File: src/rtl/uart_tx_param.sv
`default_nettype none
// ============================================================================
// Module   : uart_tx_param
// Purpose  : Parametrised UART transmitter with valid/ready input, one-entry
//            holding buffer, runtime parity/stop selection. Optional line-break
//            generation when UART_TX_BREAK_EN is defined.
// Revision : 1.0 - initial release
// ============================================================================
module uart_tx_param #(
    parameter int CLK_FREQ  = 50_000_000,
    parameter int BAUD_RATE = 115_200,
    parameter int DATA_BITS = 8
) (
    input  logic                 clk,
    input  logic                 rst,
    input  logic [DATA_BITS-1:0] in_data,
    input  logic                 in_valid,
    output logic                 in_ready,
    input  logic [1:0]           parity_mode,
    input  logic                 stop_bits,
`ifdef UART_TX_BREAK_EN
    input  logic                 send_break,
`endif
    output logic                 serial_out,
    output logic                 tx_busy,
    output logic                 frame_done
);

    localparam int CPB   = CLK_FREQ / BAUD_RATE;
    localparam int CNT_W = $clog2(2 * CPB);
    localparam int IDX_W = (DATA_BITS > 1) ? $clog2(DATA_BITS) : 1;

    localparam logic [CNT_W-1:0] BIT_LAST   = CNT_W'(CPB - 1);
    localparam logic [CNT_W-1:0] STOP2_LAST = CNT_W'(2 * CPB - 1);
    localparam logic [IDX_W-1:0] IDX_LAST   = IDX_W'(DATA_BITS - 1);

    typedef enum logic [2:0] {
        ST_IDLE   = 3'd0,
        ST_START  = 3'd1,
        ST_DATA   = 3'd2,
        ST_PARITY = 3'd3,
        ST_STOP   = 3'd4
    } state_t;

    state_t               state_q, state_d;
    logic [CNT_W-1:0]     cnt_q, cnt_d;
    logic [IDX_W-1:0]     idx_q, idx_d;
    logic [DATA_BITS-1:0] shift_q, shift_d;
    logic                 par_en_q, par_en_d;
    logic                 parbit_q, parbit_d;
    logic                 stop2_q, stop2_d;

    logic                 buf_full_q, buf_full_d;
    logic [DATA_BITS-1:0] buf_data_q, buf_data_d;
    logic [1:0]           buf_par_q, buf_par_d;
    logic                 buf_stop_q, buf_stop_d;

    logic w_break;
    logic w_accept;
    logic w_bit_last;
    logic w_load;

`ifdef UART_TX_BREAK_EN
    // Break only takes the line once the FSM is idle; a running frame finishes first.
    assign w_break = send_break && (state_q == ST_IDLE);
`else
    assign w_break = 1'b0;
`endif

    assign w_accept   = in_valid && !buf_full_q;
    assign w_bit_last = (state_q == ST_STOP && stop2_q) ? (cnt_q == STOP2_LAST)
                                                        : (cnt_q == BIT_LAST);

    always_comb begin
        state_d    = state_q;
        cnt_d      = cnt_q;
        idx_d      = idx_q;
        shift_d    = shift_q;
        par_en_d   = par_en_q;
        parbit_d   = parbit_q;
        stop2_d    = stop2_q;
        buf_full_d = buf_full_q;
        buf_data_d = buf_data_q;
        buf_par_d  = buf_par_q;
        buf_stop_d = buf_stop_q;
        w_load     = 1'b0;

        case (state_q)
            ST_IDLE: begin
                cnt_d = '0;
                if (buf_full_q && !w_break) begin
                    w_load = 1'b1;
                end
            end
            ST_START: begin
                if (w_bit_last) begin
                    cnt_d   = '0;
                    idx_d   = '0;
                    state_d = ST_DATA;
                end else begin
                    cnt_d = cnt_q + CNT_W'(1);
                end
            end
            ST_DATA: begin
                if (w_bit_last) begin
                    cnt_d   = '0;
                    shift_d = shift_q >> 1;
                    if (idx_q == IDX_LAST) begin
                        state_d = par_en_q ? ST_PARITY : ST_STOP;
                    end else begin
                        idx_d = idx_q + IDX_W'(1);
                    end
                end else begin
                    cnt_d = cnt_q + CNT_W'(1);
                end
            end
            ST_PARITY: begin
                if (w_bit_last) begin
                    cnt_d   = '0;
                    state_d = ST_STOP;
                end else begin
                    cnt_d = cnt_q + CNT_W'(1);
                end
            end
            ST_STOP: begin
                if (w_bit_last) begin
                    cnt_d = '0;
                    if (buf_full_q) begin
                        w_load = 1'b1;
                    end else begin
                        state_d = ST_IDLE;
                    end
                end else begin
                    cnt_d = cnt_q + CNT_W'(1);
                end
            end
            default: begin
                state_d = ST_IDLE;
                cnt_d   = '0;
            end
        endcase

        if (w_load) begin
            state_d    = ST_START;
            cnt_d      = '0;
            shift_d    = buf_data_q;
            par_en_d   = (buf_par_q == 2'd1) || (buf_par_q == 2'd2);
            parbit_d   = (^buf_data_q) ^ (buf_par_q == 2'd1);
            stop2_d    = buf_stop_q;
            buf_full_d = 1'b0;
        end

        // Accept needs an empty buffer before the edge, so it never collides with a load.
        if (w_accept) begin
            buf_full_d = 1'b1;
            buf_data_d = in_data;
            buf_par_d  = parity_mode;
            buf_stop_d = stop_bits;
        end
    end

    always_ff @(posedge clk or negedge rst) begin
        if (!rst) begin
            state_q    <= ST_IDLE;
            cnt_q      <= '0;
            idx_q      <= '0;
            shift_q    <= '0;
            par_en_q   <= 1'b0;
            parbit_q   <= 1'b0;
            stop2_q    <= 1'b0;
            buf_full_q <= 1'b0;
            buf_data_q <= '0;
            buf_par_q  <= 2'd0;
            buf_stop_q <= 1'b0;
        end else begin
            state_q    <= state_d;
            cnt_q      <= cnt_d;
            idx_q      <= idx_d;
            shift_q    <= shift_d;
            par_en_q   <= par_en_d;
            parbit_q   <= parbit_d;
            stop2_q    <= stop2_d;
            buf_full_q <= buf_full_d;
            buf_data_q <= buf_data_d;
            buf_par_q  <= buf_par_d;
            buf_stop_q <= buf_stop_d;
        end
    end

    always_comb begin
        serial_out = 1'b1;
        case (state_q)
            ST_IDLE:   serial_out = !w_break;
            ST_START:  serial_out = 1'b0;
            ST_DATA:   serial_out = shift_q[0];
            ST_PARITY: serial_out = parbit_q;
            ST_STOP:   serial_out = 1'b1;
            default:   serial_out = 1'b1;
        endcase
    end

    assign in_ready   = !buf_full_q;
    assign tx_busy    = (state_q != ST_IDLE) || w_break;
    assign frame_done = (state_q == ST_STOP) && w_bit_last;

endmodule
`default_nettype wire

File: config.mk
export PLATFORM = ihp-sg13g2
export DESIGN_NAME = uart_tx_param
export DESIGN_NICKNAME = d
export VERILOG_FILES = /design/src/rtl/uart_tx_param.sv
export SDC_FILE = /design/constraint.sdc
export NUM_CORES = 1
export LEC_CHECK = 0
export BUFFER_PORTS_ARGS = -buffer_cell sg13g2_buf_4
export CORE_MARGIN = 22
export CORE_UTILIZATION = 25
export DETAILED_ROUTE_END_ITERATION = 10
export SYNTH_ARGS = -nofsm -noshare
export SYNTH_HDL_FRONTEND = slang
export SYNTH_SLANG_ARGS = --single-unit
File: constraint.sdc
create_clock -name clk -period 1.49 [get_ports clk]
set_input_delay 0.298 -clock clk [delete_from_list [all_inputs] [get_ports clk]]
set_output_delay 0.298 -clock clk [all_outputs]
set_load 0.01 [all_outputs]
==> reports/qor.log, run 1 <==
INFO  route          drt_pre_antenna_iters=4
INFO  critical_path  arrival_time_at_the_worst_endpoint=1.11ns
INFO  global_route   vias_in_the_first_global_route=1398
INFO  clocking       tritoncts_num_sinks=39
INFO  critical_path  r2r_cells=6
INFO  critical_path  slowest_stage=dfrbpq_1
INFO  timing         timing.fmax=0.709GHz
INFO  route          wl_metal2=2860um
INFO  final_layout   fill_cells=940
INFO  route          drtAntennaViolNets=0
INFO  route          drt_first_iter_violations=63
INFO  clocking       htreeDepth=3
INFO  global_route   grt_max_degree=9
INFO  global_route   global_route.usage.total=0.0295
INFO  synth          syn_area_per_cell=19.4um^2
INFO  timing         max_slew_margin=0.895
INFO  placed_design  place.detailed.hpwl=4160um
INFO  final_layout   layout.cells.most_common_list=39 x dfrbpq_1, 29 x mux2_1, 26 x buf_4
INFO  global_route   grt_first_pass_wirelength=8590um
INFO  timing         max_fanout_violation_count=0
INFO  critical_path  worst-r2r-setup-slack=0.14ns
INFO  clocking       post_cts_hold_buffer_count=0
INFO  critical_path  crit_fanout=5
INFO  final_layout   syn_to_final_growth=12.5%
INFO  critical_path  timing.rr.end=cnt_q[9]$_DFF_PN0_
INFO  floorplan      coreArea=0.0141mm^2
INFO  outcome        run_status=complete, no violations
INFO  floorplan      chipWidth=165um
INFO  hold_path      launch_instance_of_the_worst_min_delay_path=in_data[7]
INFO  route          detailroute.wirelength.metal4=43um
INFO  global_route   globalRouteOverflowTotal=0
INFO  critical_path  kind_of_capture_point_of_the_worst_setup_path=output port
INFO  synth          netlist.area_leader.share=0.524
INFO  clocking       clk_pin_slew_worst_setup_hold_paths=0.04ns
INFO  final_layout   final_design_area_no_fill=0.00411mm^2
INFO  floorplan      die_area=0.0272mm^2
INFO  power          max-vdd-ir-drop=6500uV
INFO  critical_path  critical_setup_path_class=flop to output port
INFO  placed_design  routabilityCongestion=0.488
INFO  clocking       clk_root_buffer_cell=buf_4
INFO  route          vias_per_cell=5.98
INFO  synth          postSynthRegisterBits=39
INFO  synth          post_synth_main_area_contributors=dfrbpq_1 52%, mux2_1 14%, xnor2_1 6.0%, nor2_1 3.4%, o21ai_1 2.5%
INFO  clocking       cts_tree=done
INFO  critical_path  r2r_start=cnt_q[7]$_DFF_PN0_
INFO  final_layout   antenna-diode-count=0
INFO  route          post-route-drc-count=0
INFO  timing         grt_setup_unrepaired=no
INFO  synth          synth-seq-area-share=0.524
INFO  synth          synthesis.yosys.warnings=1
INFO  synth          mappedNetlistArea=0.00365mm^2
INFO  critical_path  ordered_list_of_cells_on_the_worst_path=nand2b_1 > nor3_2 > mux2_1 > and3_1 > buf_4
INFO  floorplan      die-height=165um
INFO  route          drt-total-wl=5360um
INFO  timing         worst_margin_pin_slew=0.262ns
INFO  final_layout   layout_cell_share_with_drive_strength_beyond_1=0.156
INFO  critical_path  startpoint_type=flop
INFO  global_route   number_of_antenna_violations_at_the_first_check_in_global_routing=0
INFO  route          routedWlPerCell=23.9um
INFO  synth          total_nets_after_synthesis=202
INFO  synth          synth_cell_type_count=32
INFO  timing         layout_min_cycle_time=1.41ns
INFO  clocking       cts-root-to-sink-buffers=2
INFO  critical_path  worstPathRequired=1.19ns
INFO  timing         final_min_period_over_clock_period=0.947
INFO  final_layout   mostFrequentLayoutCell=dfrbpq_1
INFO  route          vias=1339
INFO  hold_path      holdCritPathClass=input port to flop
INFO  hold_path      min_delay_worst_endpoint=buf_data_q[7]$_DFFE_PN0P_
INFO  critical_path  critical_path.max_stage_delay=0.24ns
INFO  floorplan      num_tap_cells=0
INFO  timing         fin_tns_setup=0ns
INFO  power          pwr_density_cell=951mW/mm^2
INFO  timing         finClkSkew=0.00693ns
INFO  clocking       clk-insertion-delay-late=0.23ns
INFO  synth          synth_area_leader_cell=dfrbpq_1
INFO  timing         setup_viol=0
INFO  run            max-cap-violations=0
INFO  final_layout   finish.net_count=239
INFO  hold_path      worst_hold_path.num_cells=2
INFO  floorplan      std_cell_rows=31
INFO  power          leakage=645nW
INFO  route          routed-wl-metal3=2460um
INFO  clocking       tritoncts.num_buffers=9
INFO  timing         final-hold-violation-count=0
INFO  timing         slew_viol_final=0
INFO  floorplan      start_util=0.258
INFO  floorplan      ios=18
INFO  placed_design  numPortBuffers=17
INFO  placed_design  placedInstanceArea=0.00395mm^2
INFO  synth          syn_inst=188
## report_power, final
group          internal [W]  total [W]  switching (W)
clock network      0.000223   0.000450       0.000226
registers           0.00202    0.00224       0.000219
logic              0.000687    0.00122       0.000530
## layout make-up
| cell class | count | area [um^2] | area share |
|---|---|---|---|
| clock buffer | 9 | 131 | 0.0318 |
| clock inverter | 1 | 5.44 | 0.00133 |
| inverter | 8 | 43.5 | 0.0106 |
| multi-input combinational | 135 | 1640 | 0.400 |
| sequential | 39 | 1910 | 0.465 |
| timing repair buffer | 32 | 374 | 0.0910 |
## layer usage
metal,vias to the layer above,part of all wire,global-route usage
Metal1,752,-,-
Metal2,581,0.53,0.0738
Metal3,6,0.46,0.0473
Metal4,0,0.0080,0
Metal5,-,0,0
## registers in the layout, indices dropped and copies added (netlist names)
name and count:
stop2_q 1, buf_stop_q 1, buf_full_q 1, idx_q 3, par_en_q 1, buf_par_q 2, state_q 3, parbit_q 1
shift_q 8, buf_data_q 8, cnt_q 10
## Yosys cell counts, drive strengths merged
cell and instances:
a21o 3, a21oi 4, a221oi 1, a22oi 2, and2 4, and3 4
and4 2, buf 6, dfrbpq 39, inv 8, mux2 29, nand2 9
nand2b 4, nand3 6, nand3b 2, nand4 2, nor2 18, nor2b 6
nor3 5, nor4 1, o21ai 10, or2 1, or3 3, xnor2 15
xor2 4
## critical path, delay by kind of cell (launching register included)
kind          cells  cell delay (ns)
buf+inv           1             0.11
simple gates      3             0.39
flops             1             0.24
mux               1             0.15
## per-stage QoR
step / util / worst slack (ns) / hold slack [ns] / total power [W] / instances
floorplan: - / 0.248 / 0.263 / 0.00316 / 188
global placement: 0.280 / 0.167 / 0.277 / 0.00347 / 213
detailed placement: 0.280 / 0.135 / 0.280 / 0.00348 / 213
CTS: 0.290 / 0.0231 / 0.243 / 0.00395 / 223
global route: 0.291 / 0.00162 / 0.234 / 0.00413 / 224
finish: 0.291 / 0.0797 / 0.257 / 0.00390 / 224
## worst max-delay path by stage
stage,startpoint,end,slack (ns),cells past startpoint
5_1_grt,cnt_q[6]$_DFF_PN0_,frame_done,0.002,5
4_1_cts,state_q[0]$_DFFE_PN0P_,frame_done,0.02,5
6_report,cnt_q[7]$_DFF_PN0_,frame_done,0.08,5
3_5_place_dp,cnt_q[6]$_DFF_PN0_,shift_q[3]$_DFFE_PN0P_,0.14,6
2_1_floorplan,state_q[0]$_DFFE_PN0P_,shift_q[0]$_DFFE_PN0P_,0.25,8
3_3_place_gp,cnt_q[6]$_DFF_PN0_,shift_q[6]$_DFFE_PN0P_,0.17,6
## cell families after synthesis
family	Yosys count	synth area share
simple gates	67	0.171
flops	39	0.524
mux	29	0.144
compound gates	20	0.0567
xor+xnor	19	0.0756
buf+inv	14	0.0293
## timing repair
| item | 4_1_cts | 5_1_grt |
|---|---|---|
| endpoints found under the setup margin | 0 | 1 |
| hold endpoints to repair | 0 | 0 |
| gates resized for setup | 0 | 2 |
| setup buffers | 0 | 1 |
No activity file was read; power rests on OpenSTA's default activity.
==> inputs of run 2 (changes only) <==
--- a/config.mk
+++ b/config.mk
@@ -9,6 +9,8 @@
 export CORE_MARGIN = 22
 export CORE_UTILIZATION = 25
 export DETAILED_ROUTE_END_ITERATION = 10
+export MAX_ROUTING_LAYER = Metal4
+export PLACE_DENSITY = 0.48
 export SYNTH_ARGS = -nofsm -noshare
 export SYNTH_HDL_FRONTEND = slang
 export SYNTH_SLANG_ARGS = --single-unit
==> run 2 against run 1 <==
Cell count up 0.89%. Wire length up 7.5%. Maximum frequency down 0.43%. First-iteration DRC count down 52%. Sequential power about the same. Largest cell class unchanged. Design area unchanged. Power up 0.90%. Register-to-register slack about the same. Global-route usage up 1.4 points. Clock skew up 0.00085 ns. Via count up 1.2%. Critical path type unchanged.
==> reports/qor.log, run 2 (same netlist as run 1, synthesis figures left out) <==
INFO  outcome        run_status=complete, no violations
INFO  critical_path  kind_of_capture_point_of_the_worst_setup_path=output port
INFO  critical_path  timing.rr.end=shift_q[4]$_DFFE_PN0P_
INFO  global_route   grt_first_pass_wirelength=9090um
INFO  route          routedWlPerCell=25.5um
INFO  timing         setup_viol=0
INFO  hold_path      min_delay_worst_endpoint=buf_data_q[2]$_DFFE_PN0P_
INFO  placed_design  detailedPlace.worstSlack=0.125ns
INFO  final_layout   finish.net_count=241
INFO  hold_path      worst_hold_path.num_cells=2
INFO  clocking       tritoncts.num_buffers=9
INFO  timing         max_slew_margin=0.900
INFO  timing         worst_margin_pin_slew=0.251ns
INFO  placed_design  numPortBuffers=17
INFO  final_layout   fill_cells=945
INFO  route          drt_pre_antenna_iters=3
INFO  timing         final_critical_path_setup_slack=0.0736ns
INFO  power          pwr_density_cell=959mW/mm^2
INFO  route          wl_metal2=2910um
INFO  final_layout   mostFrequentLayoutCell=dfrbpq_1
INFO  floorplan      start_util=0.258
INFO  timing         layout_min_cycle_time=1.42ns
INFO  clocking       tritoncts_num_sinks=39
INFO  critical_path  r2r_start=state_q[0]$_DFFE_PN0P_
INFO  global_route   grt_max_degree=9
INFO  critical_path  crit_fanout=5
INFO  clocking       cts-root-to-sink-buffers=2
INFO  final_layout   max_ffs_per_register=10
INFO  critical_path  r2r_cells=6
INFO  global_route   vias_in_the_first_global_route=1486
INFO  critical_path  arrival_time_at_the_worst_endpoint=1.12ns
INFO  floorplan      ios=18
INFO  floorplan      std_cell_rows=31
INFO  clocking       cts_tree=done
INFO  final_layout   max_flop_register=cnt_q
INFO  hold_path      launch_instance_of_the_worst_min_delay_path=in_data[2]
INFO  global_route   number_of_antenna_violations_at_the_first_check_in_global_routing=0
INFO  route          drtAntennaViolNets=0
INFO  timing         finClkSkew=0.00779ns
INFO  route          drt_first_iter_violations=30
INFO  final_layout   layout_cell_share_with_drive_strength_beyond_1=0.155
INFO  power          net-switching-power=0.00102W
INFO  route          drt-total-wl=5760um
INFO  timing         slew_viol_final=0
INFO  final_layout   syn_to_final_growth=12.5%
INFO  route          routed-wl-metal3=2850um
INFO  floorplan      chipWidth=165um
INFO  hold_path      holdCritPathClass=input port to flop
INFO  final_layout   reg_top3=cnt_q (10), buf_data_q (8), shift_q (8)
INFO  clocking       post_cts_hold_buffer_count=0
INFO  power          leakage=645nW
INFO  global_route   globalRouteOverflowTotal=0
INFO  power          p_clk_frac=0.118
INFO  clocking       clk-insertion-delay-late=0.23ns
INFO  global_route   global_route.usage.total=0.0433
INFO  clocking       post_cts.resized_instances=0
INFO  timing         grt_setup_unrepaired=no
INFO  power          max-vdd-ir-drop=6840uV
INFO  floorplan      die-height=165um
INFO  placed_design  place.detailed.hpwl=4430um
INFO  timing         final_min_period_over_clock_period=0.951
INFO  route          post-route-drc-count=0
INFO  run            max-cap-violations=0
INFO  power          switching_share=0.258
INFO  clocking       clk_root_buffer_cell=buf_4
INFO  floorplan      num_tap_cells=0
INFO  power          fin_total_pwr=0.00394W
INFO  floorplan      coreArea=0.0141mm^2
INFO  power          seq_power_share=0.571
INFO  power          pwr-share-comb=0.311
INFO  timing         timing.fmax=0.706GHz
INFO  critical_path  critical_setup_path_class=flop to output port
INFO  route          detailroute.wirelength.metal4=0um
INFO  critical_path  startpoint_type=flop
INFO  timing         fin_tns_setup=0ns
INFO  critical_path  worstPathRequired=1.19ns
INFO  floorplan      die_area=0.0272mm^2
INFO  final_layout   layout.cells.most_common_list=39 x dfrbpq_1, 29 x mux2_1, 26 x buf_4
INFO  clocking       clk_pin_slew_worst_setup_hold_paths=0.04ns
INFO  timing         max_fanout_violation_count=0
INFO  clocking       post_cts.repair.setup_buffers=0
INFO  clocking       htreeDepth=3
INFO  final_layout   antenna-diode-count=0
INFO  power          cell_internal_pwr=0.00292W
INFO  timing         final-hold-violation-count=0
INFO  critical_path  worst-r2r-setup-slack=0.14ns
INFO  placed_design  routabilityCongestion=0.589
INFO  route          vias_per_cell=6.00
INFO  route          vias=1355
## run 2: changes by cell type in the layout (fill, tap and decap cells not counted)
cell,before,now
buf_1,13,15
buf_2,1,2
buf_8,1,0
## run 2: per-layer routing
metal   global-route usage  vias to the layer above  part of all wire
Metal1                   -                      754                 -
Metal2              0.0705                      601              0.50
Metal3              0.0555                        0              0.50
Metal4                   0                        0                 0
Metal5                   -                        -                 0
## run 2: worst max path at each step
stage	cells after the start	start	to
2_1_floorplan	8	state_q[0]$_DFFE_PN0P_	shift_q[0]$_DFFE_PN0P_
6_report	5	state_q[0]$_DFFE_PN0P_	frame_done
3_5_place_dp	6	cnt_q[6]$_DFF_PN0_	cnt_q[4]$_DFF_PN0_
4_1_cts	5	cnt_q[4]$_DFF_PN0_	frame_done
3_3_place_gp	6	cnt_q[6]$_DFF_PN0_	cnt_q[7]$_DFF_PN0_
5_1_grt	5	state_q[0]$_DFFE_PN0P_	frame_done
## run 2: power by group through the flow
stage | combinational (W) | sequential [W] | clock [W]
CTS | 0.00125 | 0.00226 | 0.000482
floorplan | 0.000969 | 0.00219 | 0
global placement | 0.00124 | 0.00228 | 0
finish | 0.00123 | 0.00225 | 0.000464
global route | 0.00137 | 0.00229 | 0.000525
detailed placement | 0.00124 | 0.00227 | 0
## run 2: worst max-delay path: stages (launching register included)
cell and delay [ns]:
dfrbpq_1 0.22, nor2_2 0.13, nand3_1 0.12, mux2_1 0.18
and3_1 0.15, buf_4 0.10
## run 2: through the flow
step / hold slack, ns / utilization / area [um^2] / std cells
global placement: 0.307 / 0.280 / 3960 / 216
detailed placement: 0.312 / 0.280 / 3960 / 216
floorplan: 0.263 / - / 3650 / 188
finish: 0.262 / 0.291 / 4110 / 226
CTS: 0.250 / 0.290 / 4100 / 226
global route: 0.234 / 0.291 / 4110 / 226
## run 2: area by class of cell
class	instances	area, um^2	area share
clock inverters	1	5.44	0.00133
multi-input cells	135	1640	0.400
inverters	8	43.5	0.0106
clock buffers	9	131	0.0318
repair buffers	34	374	0.0910
flip-flops and latches	39	1910	0.465
==> inputs of run 3 (changes only) <==
--- a/config.mk
+++ b/config.mk
@@ -8,6 +8,7 @@
 export BUFFER_PORTS_ARGS = -buffer_cell sg13g2_buf_4
 export CORE_MARGIN = 22
 export CORE_UTILIZATION = 25
+export CTS_BUF_LIST = sg13g2_buf_16
 export DETAILED_ROUTE_END_ITERATION = 10
 export MAX_ROUTING_LAYER = Metal4
 export PLACE_DENSITY = 0.48
==> run 3 against run 2 <==
Die area did not move. Combinational power about the same. Register-to-register slack about the same. Via count rose by 0.52%. First-iteration DRC count rose by 23%. Power increased by 19%. Largest power group unchanged. Highest routed layer is now Metal4. Worst setup slack better by 0.071 ns. Hold slack improved by 0.051 ns.
==> reports/qor.log, run 3 (same netlist as run 1, synthesis figures left out) <==
INFO  outcome        run_status=complete, no violations
INFO  critical_path  critical_path.startpoint=cnt_q[4]$_DFF_PN0_
INFO  power          pwr_density_cell=1080mW/mm^2
INFO  final_layout   layout_cell_share_with_drive_strength_beyond_1=0.146
INFO  route          detailroute.wirelength.metal4=107um
INFO  timing         max_slew_margin=0.901
INFO  route          wl_metal2=2790um
INFO  final_layout   max_flop_register=cnt_q
INFO  final_layout   layout.cells.most_common_list=39 x dfrbpq_1, 29 x mux2_1, 17 x nor2_1, 17 x buf_4
INFO  global_route   global_route.usage.total=0.0437
INFO  critical_path  timing.rr.end=shift_q[0]$_DFFE_PN0P_
INFO  clocking       post_cts_hold_buffer_count=0
INFO  route          drt_first_iter_violations=37
INFO  critical_path  r2r_cells=6
INFO  final_layout   syn_to_final_growth=19.8%
INFO  critical_path  cp_top_family=simple AND/OR/NAND/NOR gates
INFO  route          post-route-drc-count=0
INFO  timing         slew_viol_final=0
INFO  critical_path  kind_of_capture_point_of_the_worst_setup_path=flop
INFO  clocking       htreeDepth=3
INFO  final_layout   final_design_area_no_fill=0.00437mm^2
INFO  placed_design  routabilityCongestion=0.589
INFO  placed_design  placedInstanceArea=0.00396mm^2
INFO  clocking       post_cts.resized_instances=0
INFO  critical_path  crit_path_end=shift_q[0]$_DFFE_PN0P_
INFO  route          routedWlPerCell=25.4um
INFO  critical_path  slowest_stage=and3_1
INFO  global_route   vias_in_the_first_global_route=1484
INFO  final_layout   finalCoreUtilization=0.310
INFO  timing         worst_margin_pin_slew=0.248ns
INFO  route          vias_per_cell=6.03
INFO  placed_design  place.detailed.hpwl=4430um
INFO  floorplan      chipWidth=165um
INFO  critical_path  r2r_start=cnt_q[4]$_DFF_PN0_
INFO  floorplan      coreArea=0.0141mm^2
INFO  critical_path  critical_setup_path_class=flop to flop
INFO  floorplan      num_tap_cells=0
INFO  run            max-cap-violations=0
INFO  final_layout   max_ffs_per_register=10
INFO  floorplan      die-height=165um
INFO  timing         final-hold-violation-count=0
INFO  power          max-vdd-ir-drop=13000uV
INFO  placed_design  numPortBuffers=17
INFO  floorplan      start_util=0.258
INFO  floorplan      std_cell_rows=31
INFO  critical_path  ordered_list_of_cells_on_the_worst_path=nand2b_1 > nor3_1 > mux2_1 > and3_1 > mux2_1 > mux2_1
INFO  final_layout   finish.net_count=241
INFO  clocking       tritoncts.num_buffers=9
INFO  critical_path  critical_path.max_stage_delay=0.27ns
INFO  critical_path  crit_fanout=8
INFO  clocking       clk_pin_slew_worst_setup_hold_paths=0.02ns
INFO  timing         layout_min_cycle_time=1.35ns
INFO  critical_path  critPathBufInv=0
INFO  final_layout   fill_cells=919
INFO  power          leakage=638nW
INFO  final_layout   mostFrequentLayoutCell=dfrbpq_1
INFO  final_layout   reg_top3=cnt_q (10), buf_data_q (8), shift_q (8)
INFO  timing         final_min_period_over_clock_period=0.903
INFO  route          drt-total-wl=5750um
INFO  global_route   grt_first_pass_wirelength=9060um
INFO  global_route   number_of_antenna_violations_at_the_first_check_in_global_routing=0
INFO  route          drtAntennaViolNets=0
INFO  clocking       tritoncts_num_sinks=39
INFO  floorplan      die_area=0.0272mm^2
INFO  global_route   grt_max_degree=9
INFO  clocking       cts-root-to-sink-buffers=2
INFO  timing         timing.fmax=0.743GHz
INFO  critical_path  cp_num_cells=6
INFO  timing         setup_viol=0
INFO  timing         grt_setup_unrepaired=no
INFO  clocking       clk-insertion-delay-late=0.16ns
INFO  route          routed-wl-metal3=2850um
INFO  route          drt_pre_antenna_iters=4
INFO  floorplan      ios=18
INFO  clocking       post_cts.repair.setup_buffers=0
INFO  hold_path      holdCritPathClass=flop to flop
INFO  global_route   globalRouteOverflowTotal=0
INFO  route          vias=1362
INFO  timing         finClkSkew=0.00215ns
INFO  timing         max_fanout_violation_count=0
INFO  critical_path  worst-r2r-setup-slack=0.14ns
INFO  critical_path  worstPathRequired=1.53ns
INFO  final_layout   antenna-diode-count=0
INFO  hold_path      launch_instance_of_the_worst_min_delay_path=buf_stop_q$_DFFE_PN0P_
INFO  clocking       clk_root_buffer_cell=buf_16
INFO  critical_path  arrival_time_at_the_worst_endpoint=1.39ns
INFO  timing         fin_tns_setup=0ns
INFO  clocking       cts_tree=done
INFO  critical_path  startpoint_type=flop
INFO  critical_path  cp_common_cell=mux2_1
-- run 3: cell types whose count changed in the layout (fill, tap and decap cells not counted) --
| cell | change |
|---|---|
| nor3_2 | -1 |
| nor2b_1 | +1 |
| buf_16 | +9 |
| nor2b_2 | -1 |
| nor3_1 | +1 |
| buf_4 | -9 |
-- run 3: routing by layer --
layer	vias to the layer above	share of wire	global-route usage
Metal5	-	0	-
Metal1	756	-	-
Metal3	10	0.50	0.0553
Metal4	0	0.019	0
Metal2	596	0.49	0.0724
-- run 3: cell type report --
type / instances / area [um^2] / share of cell area
flip-flops and latches: 39 / 1910 / 0.437
multi-input cells: 135 / 1630 / 0.373
clock buffers: 9 / 408 / 0.0934
repair buffers: 34 / 374 / 0.0855
inverters: 8 / 43.5 / 0.00996
clock inverters: 1 / 5.44 / 0.00124
-- run 3: how the worst min path moves through the flow --
stage          depth (start not counted)  slack [ns]                        end
3_5_place_dp                           2        0.31       parbit_q$_DFFE_PN0P_
3_3_place_gp                           2        0.31       parbit_q$_DFFE_PN0P_
5_1_grt                                2        0.31     buf_stop_q$_DFFE_PN0P_
2_1_floorplan                          2        0.26       parbit_q$_DFFE_PN0P_
6_report                               1        0.31     buf_stop_q$_DFFE_PN0P_
4_1_cts                                2        0.31  buf_data_q[0]$_DFFE_PN0P_
-- run 3: through the flow --
step | cells | setup WS, ns | total power [W] | hold slack, ns
2_1_floorplan | 188 | 0.248 | 0.00316 | 0.263
5_1_grt | 226 | 0.00182 | 0.00496 | 0.315
3_5_place_dp | 216 | 0.125 | 0.00352 | 0.312
6_report | 226 | 0.145 | 0.00470 | 0.314
4_1_cts | 226 | 0.119 | 0.00476 | 0.313
3_3_place_gp | 216 | 0.126 | 0.00352 | 0.307
-- run 3: where the power goes --
part | switching, W | internal (W)
sequential | 0.000223 | 0.00203
combinational | 0.000544 | 0.000681
clock | 0.000349 | 0.000878
total | 0.00112 | 0.00359
